$ cat config.mk
export PLATFORM = asap7
export DESIGN_NAME = decoder_seq_flat
export DESIGN_NICKNAME = d
export VERILOG_FILES = /design/src/rtl/decoder_seq_if.sv /design/src/rtl/decoder_seq.sv /design/src/flat_wrapper.sv
export SDC_FILE = /design/constraint.sdc
export NUM_CORES = 1
export LEC_CHECK = 0
export ABC_AREA = 1
export BUFFER_PORTS_ARGS = -buffer_cell BUFx2_ASAP7_75t_R
export CORE_MARGIN = 2
export CORE_UTILIZATION = 50
export CORNER = TC
export CTS_CLUSTER_DIAMETER = 30
export DETAILED_ROUTE_END_ITERATION = 7
export GPL_ROUTABILITY_DRIVEN = 0
export HOLD_SLACK_MARGIN = 5.0
export PLACE_DENSITY = 0.81
export SYNTH_ARGS = -nofsm -noshare
export SYNTH_HDL_FRONTEND = slang
export SYNTH_SLANG_ARGS = --single-unit
$ cat constraint.sdc
# times in ps, capacitances in fF
create_clock -name clk -period 342 [get_ports clk]
set_clock_uncertainty 10 [all_clocks]
set_input_delay 34.2 -clock clk [delete_from_list [all_inputs] [get_ports clk]]
set_output_delay 34.2 -clock clk [all_outputs]
set_load 10 [all_outputs]
$ cat src/rtl/decoder_seq_if.sv
// rtl/decoder_seq_if.sv - control, address handshake and decode output bundle for decoder_seq
interface decoder_seq_if #(
    parameter int ADDR_W = 4
);
    localparam int OUT_W = 2 ** ADDR_W;

    logic              enable;
    logic              mode;
    logic              in_valid;
    logic [ADDR_W-1:0] in;
    logic              in_ready;
    logic [OUT_W-1:0]  out;
    logic [ADDR_W-1:0] cur_addr;
    logic              wrap;

    modport master (
        output enable, mode, in_valid, in,
        input  in_ready, out, cur_addr, wrap
    );

    modport slave (
        input  enable, mode, in_valid, in,
        output in_ready, out, cur_addr, wrap
    );
endinterface

$ cat src/rtl/decoder_seq.sv
// rtl/decoder_seq.sv - one-hot decoder with direct-address hold and timed scan modes; optional wrap pulse via DECODER_SEQ_WRAP_EN
module decoder_seq #(
    parameter int ADDR_W = 4,
    parameter int PERIOD = 4
) (
    input logic          clk,
    input logic          rst,
    decoder_seq_if.slave bus
);
    localparam int OUT_W = 2 ** ADDR_W;
    localparam int CNT_W = $clog2(PERIOD + 1);
    localparam logic [CNT_W-1:0] STEP_MAX = CNT_W'(PERIOD - 1);

    typedef enum logic [1:0] {
        IDLE = 2'd0,
        HOLD = 2'd1,
        SCAN = 2'd2
    } state_t;

    state_t            state_q, state_d;
    logic [ADDR_W-1:0] addr_q, addr_d;
    logic [CNT_W-1:0]  cnt_q, cnt_d;
    logic [OUT_W-1:0]  out_q, out_d;
    logic              in_ready_w;

    // Acceptance depends only on the live controls, never on state or reset.
    assign in_ready_w   = bus.enable && !bus.mode;
    assign bus.in_ready = in_ready_w;
    assign bus.out      = out_q;
    assign bus.cur_addr = addr_q;

`ifdef DECODER_SEQ_WRAP_EN
    logic wrap_q, wrap_d;
    assign bus.wrap = wrap_q;
`else
    assign bus.wrap = 1'b0;
`endif

    // Next state, address and step count; priority is !enable > mode > in_valid.
    always_comb begin
        state_d = state_q;
        addr_d  = addr_q;
        cnt_d   = cnt_q;
`ifdef DECODER_SEQ_WRAP_EN
        wrap_d  = 1'b0;
`endif
        if (!bus.enable) begin
            state_d = IDLE;
            cnt_d   = '0;
        end else if (bus.mode) begin
            if (state_q != SCAN) begin
                // Every scan starts from address 0 with a fresh step count.
                state_d = SCAN;
                addr_d  = '0;
                cnt_d   = '0;
            end else if (cnt_q == STEP_MAX) begin
                cnt_d  = '0;
                addr_d = addr_q + 1'b1;
`ifdef DECODER_SEQ_WRAP_EN
                wrap_d = (addr_q == '1);
`endif
            end else begin
                cnt_d = cnt_q + 1'b1;
            end
        end else begin
            cnt_d = '0;
            if (bus.in_valid) begin
                state_d = HOLD;
                addr_d  = bus.in;
            end else if (state_q == SCAN) begin
                // Leaving scan freezes on whatever address was being driven.
                state_d = HOLD;
            end
        end
    end

    // Decode is computed from next-state values so out lines up with cur_addr.
    always_comb begin
        out_d = '0;
        if (state_d != IDLE) begin
            out_d = OUT_W'(1) << addr_d;
        end
    end

    // State, address, step counter and registered decode.
    always_ff @(posedge clk) begin
        if (rst) begin
            state_q <= IDLE;
            addr_q  <= '0;
            cnt_q   <= '0;
            out_q   <= '0;
        end else begin
            state_q <= state_d;
            addr_q  <= addr_d;
            cnt_q   <= cnt_d;
            out_q   <= out_d;
        end
    end

`ifdef DECODER_SEQ_WRAP_EN
    // One-cycle wrap flag, aligned with the first cycle out shows address 0.
    always_ff @(posedge clk) begin
        if (rst) begin
            wrap_q <= 1'b0;
        end else begin
            wrap_q <= wrap_d;
        end
    end
`endif
endmodule

$ cat src/flat_wrapper.sv
// flat-port wrapper written by rule: the top's interface ports become plain ports
module decoder_seq_flat 
#(
    parameter int ADDR_W = 4,
    parameter int PERIOD = 4
)
  (clk, rst, bus_enable, bus_mode, bus_in_valid, bus_in, bus_in_ready, bus_out, bus_cur_addr, bus_wrap);
  decoder_seq_if #(.ADDR_W(ADDR_W)) bus_i ();
  input logic clk;
  input logic rst;
  input wire logic [$bits(bus_i.enable)-1:0] bus_enable;
  input wire logic [$bits(bus_i.mode)-1:0] bus_mode;
  input wire logic [$bits(bus_i.in_valid)-1:0] bus_in_valid;
  input wire logic [$bits(bus_i.in)-1:0] bus_in;
  output wire logic [$bits(bus_i.in_ready)-1:0] bus_in_ready;
  output wire logic [$bits(bus_i.out)-1:0] bus_out;
  output wire logic [$bits(bus_i.cur_addr)-1:0] bus_cur_addr;
  output wire logic [$bits(bus_i.wrap)-1:0] bus_wrap;
  assign bus_i.enable = bus_enable;
  assign bus_i.mode = bus_mode;
  assign bus_i.in_valid = bus_in_valid;
  assign bus_i.in = bus_in;
  assign bus_in_ready = bus_i.in_ready;
  assign bus_out = bus_i.out;
  assign bus_cur_addr = bus_i.cur_addr;
  assign bus_wrap = bus_i.wrap;
  decoder_seq #(.ADDR_W(ADDR_W), .PERIOD(PERIOD)) u_core (.clk(clk), .rst(rst), .bus(bus_i));
endmodule
==> results of run 1 <==
==> Yosys cell counts <==
cell type / n
NAND3x2: 2
AOI22x1: 1
OR3x1: 1
INVx1: 31
OA21x2: 1
DFFHQNx1: 25
INVx6: 1
INVx2: 10
NAND2x1: 17
NAND3x1: 2
TIELOx1: 1
BUFx6f: 3
AND2x2: 4
OAI21x1: 13
BUFx2: 2
AND3x1: 3
AND2x4: 1
NAND2x2: 2
OAI22x1: 1
NOR2x1: 37
AOI21x1: 12
NOR2x2: 6
==> worst reg2reg max path: cells and delay by family, from the launching register on <==
family	cells	stage delay, ps
flops	1	100
simple gates	5	97
compound gates	1	31
buf+inv	2	31
==> cell type report <==
class                   count  area [µm²]  area share [%]
inverters                  42        2.06            8.44
well taps                  46        1.34            5.51
flip-flops and latches     25        7.29            29.9
clock buffers               3       0.219           0.898
repair buffers             32        2.35            9.63
tie cells                   1      0.0437           0.180
clock inverters             1       0.117           0.479
multi-input cells         103        10.9            44.9
==> sequential cells by signal, summed over array words and instances (netlist names) <==
| signal | cells |
|---|---|
| u_core.bus.cur_addr | 4 |
| u_core.cnt_q | 3 |
| u_core.state_q | 2 |
| u_core.bus.out | 16 |
==> path summary, 6_finish.rpt <==
path	from	endpoint	slack (ps)	depth (start not counted)
worst max-delay path	u_core.bus.cur_addr[0]	u_core.bus.out[10]	58	8
worst min-delay path	bus_in[1]	u_core.bus.cur_addr[1]	11	5
worst max register to register	u_core.bus.cur_addr[0]	u_core.bus.out[10]	58	8
worst min register to register	u_core.cnt_q[1]	u_core.cnt_q[1]	62	2
==> cells in the final DEF, fill, tap and decap left out, drive strengths merged <==
master,instances
NOR2,43
INV,43
BUF,35
DFFHQN,25
NAND2,19
OAI21,13
AOI21,12
AND2,5
NAND3,4
AND3,3
AOI22,1
OA21,1
OAI22,1
OR3,1
TIELO,1
==> per-layer routing <==
metal | share of wire (%) | up-vias | GRT usage [%]
M4 | 8.0 | 16 | 2.01
M5 | 1.8 | 0 | 0.862
M3 | 49 | 45 | 7.87
M6 | 0 | 0 | 0
M1 | - | 576 | -
M7 | 0 | - | 0
M2 | 41 | 669 | 8.92
==> power by group through the flow <==
stage | combinational, µW | sequential (µW) | clock, µW
6_report | 27.2 | 88.7 | 41.2
5_1_grt | 28.7 | 88.8 | 44.8
4_1_cts | 27.3 | 88.7 | 41.4
3_5_place_dp | 27.1 | 92.7 | 0
3_3_place_gp | 27.0 | 92.7 | 0
2_1_floorplan | 24.2 | 92.2 | 0
==> cells by family after synthesis <==
family | after synthesis | share of synthesized area, %
buf+inv | 47 | 12.6
compound gates | 28 | 15.8
simple gates | 75 | 36.5
other cells | 1 | 0.209
flops | 25 | 34.8
==> stage by stage <==
stage	total power, µW	utilization [%]	instance area, µm²
2_1_floorplan	116	-	20.9
3_3_place_gp	120	60.4	23.9
3_5_place_dp	120	60.4	23.9
4_1_cts	157	61.4	24.3
5_1_grt	162	61.6	24.4
6_report	157	61.6	24.4
==> flow_metrics.py, run 1 <==
metrics = {
    "outcome": {
        "outcome": "completed",
    },
    "cells_and_area": {
        "stdcell_count": 253,
        "antenna_cells": 0,
        "area_growth_pct": 16.4,
        "fillers": 225,
        "layout-drive-gt1-share_pct": 30.4,
        "nets": 217,
    },
    "die": {
        "initial_core_util_pct": 52.9,
        "dieArea_um2": 110,
        "die_x_um": 10.5,
        "rows": 23,
        "die_y_um": 10.5,
        "io_pins": 31,
        "core_area_um2": 39.6,
    },
    "detailed_routing": {
        "drt_first_pass_iters": 2,
        "routedWlPerCell_um": 1.34,
        "drc": 0,
        "via_per_inst": 5.16,
        "drtAntennaViolNets": 0,
        "dr_wl_m4_um": 27,
        "totalWireLength_um": 338,
        "dr_wl_m3_um": 165,
        "wl_m2_um": 139,
        "first_iter_violations": 28,
        "vias": 1306,
    },
    "critical_path": {
        "start_kind": "register",
        "path_delay_family": "flip-flops",
        "cpMaxStageDelayCell": "DFFHQNx1",
        "slowest_delay_ps": 100,
        "worstPathRequired_ps": 369,
        "cp-end-kind": "register",
        "crit_chain": "NOR2x2 > INVx2 > NOR2x2 > NOR2x1 > INVx1 > AOI21x1 > NAND2x1 > NOR2x1",
        "worst-path-buf-inv": 2,
        "worstPathArrival_ps": 311,
        "critPathKind": "reg2reg",
        "cp_max_fo": 6,
    },
    "global_route": {
        "grt_util_all_layers_pct": 4.05,
        "grt_pass1_vias": 1228,
        "grt_max_degree": 17,
        "grt_overflow": 0,
        "grt_first_pass_wirelength_um": 584,
    },
    "clock_network": {
        "tritoncts": "done",
        "cts_buffer_depth": 2,
        "clock_sinks": 25,
        "ctsHoldBuffers": 1,
        "cts.repair.resized": 0,
        "root_buffer": "BUFx2",
        "cts.htree.levels": 1,
        "numCtsBuffers": 3,
        "post-cts-setup-buffer-count": 0,
        "clk_latency_ps": 53,
        "cts.clk_slew.worst_paths_ps": 48,
    },
    "logic_synthesis": {
        "ys_ff_latch": 25,
        "synth_nets": 185,
        "synth_area_leader_cell": "DFFHQNx1",
        "yosysSeqAreaShare_pct": 34.8,
        "synth_top_area_share_pct": 34.8,
        "avgSynthCellArea_um2": 0.119,
        "yosys_warnings": 1,
        "syn_area_um2": 20.9,
        "synth_cells": 176,
        "synth_area_leaders": "DFFHQNx1 (35%), NOR2x1 (15%), OAI21x1 (7.2%)",
        "yosysUniqueCellTypes": 22,
    },
    "timing": {
        "timing.final.ws_setup_ps": 58.4,
        "fin_crit_ps": 284,
        "tightest_slew_ps": 95.2,
        "slew_headroom_pct": 70.2,
        "rsz0062_at_grt": "no",
        "max_clock_freq_mhz": 3530,
        "final.hold.worst_slack_ps": 10.8,
        "timing.final.hold_violations": 0,
        "fin_setup_tns_ps": 0,
        "report.final.slew_viol_count": 0,
        "fin_crit_sh_pct": 82.9,
        "setup-violations-final": 0,
    },
    "power_and_ir_drop": {
        "swShare_pct": 32.3,
        "power.share.sequential_pct": 56.4,
        "cellInternalPower_uw": 106,
        "cellLeakagePower_uw": 0.0204,
        "clkPwrFrac_pct": 26.2,
        "combPwrFrac_pct": 17.3,
        "ir_drop_mv": 2.21,
        "power-per-cell-area_mw_per_mm2": 6450,
        "p_switching_uw": 50.7,
    },
    "placement": {
        "dp_hpwl_um": 292,
        "port_buffers": 29,
        "pre_cts_ws_ps": 65.5,
        "dpl.cell_count": 247,
    },
    "worst_hold_path": {
        "min-delay-path-class": "in2reg",
    },
    "job": {
        "max_cap_viol_count": 0,
    },
}
No activity file was read; power rests on OpenSTA's default activity.
==> inputs of run 2 (changes only) <==
clock period = 290 ps   (was 342 ps; I/O delays follow)
==> run 2 against run 1 <==
Against the previous run: combinational power grew 20%; design area grew 1.1%; first-iteration DRC count grew 7.1%; core utilization grew 0.66 points; global-route usage rose by 0.068 points; flip-flop and latch count is the same; sequential share of layout area decreased by 0.32 points; clock power grew 15%; fmax is 2.2% higher; cell count is 1.2% higher; highest routed layer unchanged; largest cell class unchanged.
==> flow_metrics.py, run 2 (same netlist as run 1, synthesis figures left out) <==
metrics = {
    "outcome": {
        "outcome": "completed",
    },
    "cells_and_area": {
        "mostFrequentLayoutCells": "NOR2x1 (37), BUFx2 (34), INVx1 (31)",
        "layout-drive-gt1-share_pct": 31.4,
        "area_growth_pct": 17.7,
        "largest_reg_flops": 16,
        "final_common_cell": "NOR2x1",
        "nets": 220,
        "finish.utilization_pct": 62.2,
        "antenna_cells": 0,
    },
    "critical_path": {
        "worstPathArrival_ps": 304,
        "critPathKind": "reg2reg",
        "slowest_delay_ps": 92,
        "worstPathRequired_ps": 317,
        "cpMaxStageDelayCell": "DFFHQNx1",
        "crit_chain": "NOR2x2 > INVx2 > NOR2x2 > NOR2x1 > INVx1 > AOI21x1 > NAND2x1 > NOR2x1",
        "cp-end-kind": "register",
        "path_delay_family": "simple AND/OR/NAND/NOR gates",
        "worst-path-buf-inv": 2,
        "cp_max_fo": 5,
        "start_kind": "register",
    },
    "power_and_ir_drop": {
        "ir_drop_mv": 2.49,
        "p_total_uw": 185,
        "power.share.sequential_pct": 56.6,
        "combPwrFrac_pct": 17.7,
        "power-per-cell-area_mw_per_mm2": 7490,
        "cellLeakagePower_uw": 0.0210,
        "p_switching_uw": 58.9,
        "swShare_pct": 31.9,
        "clkPwrFrac_pct": 25.8,
        "cellInternalPower_uw": 126,
    },
    "timing": {
        "setup-violations-final": 0,
        "tightest_slew_ps": 88.3,
        "fin_crit_ps": 277,
        "report.final.slew_viol_count": 0,
        "fin_setup_tns_ps": 0,
        "max_clock_freq_mhz": 3600,
        "fin_crit_sh_pct": 95.7,
        "timing.final.hold_violations": 0,
        "slew_headroom_pct": 72.4,
        "rsz0062_at_grt": "no",
        "timing.final.ws_setup_ps": 12.6,
    },
    "die": {
        "dieArea_um2": 110,
        "die_x_um": 10.5,
        "io_pins": 31,
        "die_y_um": 10.5,
        "initial_core_util_pct": 52.9,
        "rows": 23,
        "core_area_um2": 39.6,
    },
    "detailed_routing": {
        "routedWlPerCell_um": 1.37,
        "dr_wl_m4_um": 30,
        "first_iter_violations": 30,
        "drtAntennaViolNets": 0,
        "drt_first_pass_iters": 2,
        "drc": 0,
        "vias": 1326,
        "wl_m2_um": 134,
        "via_per_inst": 5.18,
        "dr_wl_m3_um": 180,
        "totalWireLength_um": 351,
    },
    "clock_network": {
        "tritoncts": "done",
        "clock_sinks": 25,
        "cts.clk_slew.worst_paths_ps": 47,
        "cts_buffer_depth": 2,
        "cts.htree.levels": 1,
        "root_buffer": "BUFx2",
        "numCtsBuffers": 3,
        "clk_latency_ps": 52,
    },
    "worst_hold_path": {
        "min-delay-path-class": "in2reg",
    },
    "global_route": {
        "grt_first_pass_wirelength_um": 588,
        "grt_overflow": 0,
        "grt_max_degree": 17,
        "grt_util_all_layers_pct": 4.12,
        "grt_pass1_vias": 1250,
    },
    "placement": {
        "pre_cts_ws_ps": 15.6,
        "dp_hpwl_um": 298,
        "port_buffers": 29,
    },
    "job": {
        "max_cap_viol_count": 0,
    },
}
run 2: metal layers:
metal	vias to the layer above	part of all wire [%]	GRT usage, %
M7	-	0	0
M6	0	0	0
M5	0	1.7	1.01
M4	16	8.5	1.86
M3	54	51	8.45
M2	674	38	8.59
M1	582	-	-
run 2: timing repair:
action                                  4_1_cts  5_1_grt
hold buffers                                  2        0
setup buffers                                 0        2
resized for setup                             0        0
endpoints found under the hold margin         6        0
endpoints found under the setup margin        0        3
run 2: cell type report:
cell class | count | area, µm²
clock buffers | 3 | 0.219
clock inverters | 1 | 0.117
fillers | 228 | 14.9
inverters | 42 | 2.06
multi-input cells | 103 | 10.9
flip-flops and latches | 25 | 7.29
well taps | 46 | 1.34
tie cells | 1 | 0.0437
repair buffers | 35 | 2.61
run 2: worst reg2reg max path, delay by kind of cell (launching register included):
kind | cells | stage delay (ps)
buffers and inverters | 2 | 31
flip-flops | 1 | 92
AND/OR/NAND/NOR | 5 | 97
AO/OA/AOI/OAI | 1 | 32
run 2: path summary, 6_finish.rpt:
| path | slack [ps] | cells after the start | endpoint | from |
|---|---|---|---|---|
| max | 13 | 8 | u_core.bus.out[10] | u_core.bus.cur_addr[0] |
| min | 8 | 4 | u_core.bus.cur_addr[3] | rst |
| max reg2reg | 13 | 8 | u_core.bus.out[10] | u_core.bus.cur_addr[0] |
| min reg2reg | 62 | 2 | u_core.cnt_q[1] | u_core.cnt_q[1] |
run 2: power groups by stage:
stage                     Sequential [µW]  Clock, µW  Combinational [µW]
after floorplan                       109          0                28.5
after global placement                109          0                32.1
after detailed placement              109          0                32.3
after CTS                             104       48.8                32.9
after global routing                  105       52.0                34.2
final                                 104       47.5                32.6
run 2: stage by stage:
stage / instance area, µm² / instances / hold slack (ps)
2_1_floorplan: 20.9 / 176 / 46.2
3_3_place_gp: 24.0 / 248 / 50.5
3_5_place_dp: 24.0 / 248 / 50.4
4_1_cts: 24.5 / 254 / 5.03
5_1_grt: 24.6 / 256 / 5.82
6_report: 24.6 / 256 / 7.66
==> inputs of run 3 (changes only) <==
clock period = 310 ps   (was 290 ps; I/O delays follow)
==> run 3 against run 2 <==
Against the previous run: design area decreased by 0.77%; global-route usage decreased by 0.19 points; cell count decreased by 0.78%; combinational power decreased by 6.7%; wire length decreased by 3.4%; non-clock buffer count decreased by 2; clock power decreased by 4.6%; critical path depth unchanged; highest routed layer unchanged; via count decreased by 1.7%; clock-buffer cell count unchanged; hold slack improved by 1.2 ps.
==> flow_metrics.py, run 3 (same netlist as run 1, synthesis figures left out) <==
metrics = {
    "outcome": {
        "outcome": "completed",
    },
    "die": {
        "core_area_um2": 39.6,
        "initial_core_util_pct": 52.9,
        "die_x_um": 10.5,
        "die_y_um": 10.5,
        "rows": 23,
        "dieArea_um2": 110,
        "io_pins": 31,
    },
    "timing": {
        "timing.final.hold_violations": 0,
        "fin_crit_sh_pct": 90.1,
        "setup-violations-final": 0,
        "fin_crit_ps": 279,
        "timing.final.ws_setup_ps": 30.7,
        "slew_headroom_pct": 71.2,
        "rsz0062_at_grt": "no",
        "report.final.slew_viol_count": 0,
        "tightest_slew_ps": 92.0,
        "max_clock_freq_mhz": 3580,
        "fin_setup_tns_ps": 0,
    },
    "power_and_ir_drop": {
        "power.share.sequential_pct": 56.3,
        "ir_drop_mv": 2.74,
        "clkPwrFrac_pct": 26.1,
        "swShare_pct": 32.2,
        "p_switching_uw": 55.8,
        "power-per-cell-area_mw_per_mm2": 7100,
        "cellInternalPower_uw": 118,
        "cellLeakagePower_uw": 0.0205,
        "combPwrFrac_pct": 17.6,
    },
    "clock_network": {
        "cts.htree.levels": 1,
        "cts.clk_slew.worst_paths_ps": 49,
        "tritoncts": "done",
        "clock_sinks": 25,
        "root_buffer": "BUFx2",
        "numCtsBuffers": 3,
        "cts.repair.resized": 0,
        "cts_buffer_depth": 2,
        "clk_latency_ps": 53,
    },
    "job": {
        "max_cap_viol_count": 0,
    },
    "critical_path": {
        "worst-path-buf-inv": 1,
        "crit_chain": "NOR2x2 > NAND2x2 > NOR2x2 > NOR2x1 > INVx1 > AOI21x1 > NAND2x1 > NOR2x1",
        "cp-end-kind": "register",
        "worstPathRequired_ps": 338,
        "slowest_delay_ps": 77,
        "start_kind": "register",
        "path_delay_family": "simple AND/OR/NAND/NOR gates",
        "cp_max_fo": 8,
        "critPathKind": "reg2reg",
        "worstPathArrival_ps": 307,
        "cpMaxStageDelayCell": "DFFHQNx1",
    },
    "global_route": {
        "grt_overflow": 0,
        "grt_max_degree": 17,
        "grt_first_pass_wirelength_um": 552,
        "grt_util_all_layers_pct": 3.93,
        "grt_pass1_vias": 1216,
    },
    "placement": {
        "pre_cts_ws_ps": 35.9,
        "port_buffers": 29,
        "dp_hpwl_um": 294,
    },
    "cells_and_area": {
        "mostFrequentLayoutCells": "NOR2x1 (37), BUFx2 (35), INVx1 (31)",
        "multiInputGateArea_um2": 10.9,
        "area.sequential_um2": 7.29,
        "nets": 218,
        "finish.utilization_pct": 61.8,
        "fillers": 214,
        "largest_reg_flops": 16,
        "layout-drive-gt1-share_pct": 30.8,
        "antenna_cells": 0,
        "final_common_cell": "NOR2x1",
        "area_growth_pct": 16.8,
    },
    "worst_hold_path": {
        "min-delay-path-class": "in2reg",
    },
    "detailed_routing": {
        "totalWireLength_um": 339,
        "drt_first_pass_iters": 2,
        "first_iter_violations": 7,
        "drc": 0,
        "via_per_inst": 5.13,
        "routedWlPerCell_um": 1.33,
        "vias": 1303,
        "drtAntennaViolNets": 0,
    },
}
-- run 3: layout make-up --
class | count | share of cell area [%]
Multi-Input combinational cell | 103 | 44.8
Sequential cell | 25 | 29.8
Timing Repair Buffer | 33 | 9.90
Inverter | 42 | 8.41
Tap cell | 46 | 5.49
Clock buffer | 3 | 0.895
Clock inverter | 1 | 0.477
Tie cell | 1 | 0.179
-- run 3: worst paths after layout --
check / to / depth (start not counted) / startpoint / slack, ps
max: u_core.bus.out[10] / 8 / u_core.cnt_q[0] / 31
min: u_core.bus.cur_addr[1] / 5 / bus_in[1] / 9
max reg2reg: u_core.bus.out[10] / 8 / u_core.cnt_q[0] / 31
min reg2reg: u_core.cnt_q[1] / 2 / u_core.cnt_q[1] / 62
-- run 3: timing repair --
item                                   4_1_cts  5_1_grt
endpoints found under the hold margin        6        0
setup buffers                                0        0
hold buffers                                 3        0
-- run 3: per-stage QoR --
step	hold slack, ps	area (µm²)	power, µW	cells
final	8.89	24.4	173	254
after global routing	5.77	24.4	179	254
after CTS	7.71	24.4	175	254
after detailed placement	52.0	23.9	132	247
after global placement	51.7	23.9	132	247
after floorplan	48.2	20.9	128	176
-- run 3: worst register-to-register path, stage delays in order (launching register included) --
cell and delay, ps:
DFFHQNx1 77, NOR2x2 27, NAND2x2 32, NOR2x2 20
NOR2x1 17, INVx1 13, AOI21x1 32, NAND2x1 22
NOR2x1 14
-- run 3: routing by layer --
metal	GRT usage, %	up-vias	routed length, µm
M7	0	-	0
M2	7.81	658	131
M6	0	0	0
M3	7.95	51	169
M1	-	578	-
M4	1.86	16	29
M5	1.50	0	9
-- run 3: power groups by stage --
stage	Combinational (µW)	Clock [µW]	Sequential [µW]
global placement	29.9	0	102
floorplan	26.7	0	102
detailed placement	30.0	0	102
finish	30.4	45.3	97.7
global route	31.8	49.9	97.9
CTS	30.7	46.5	97.7
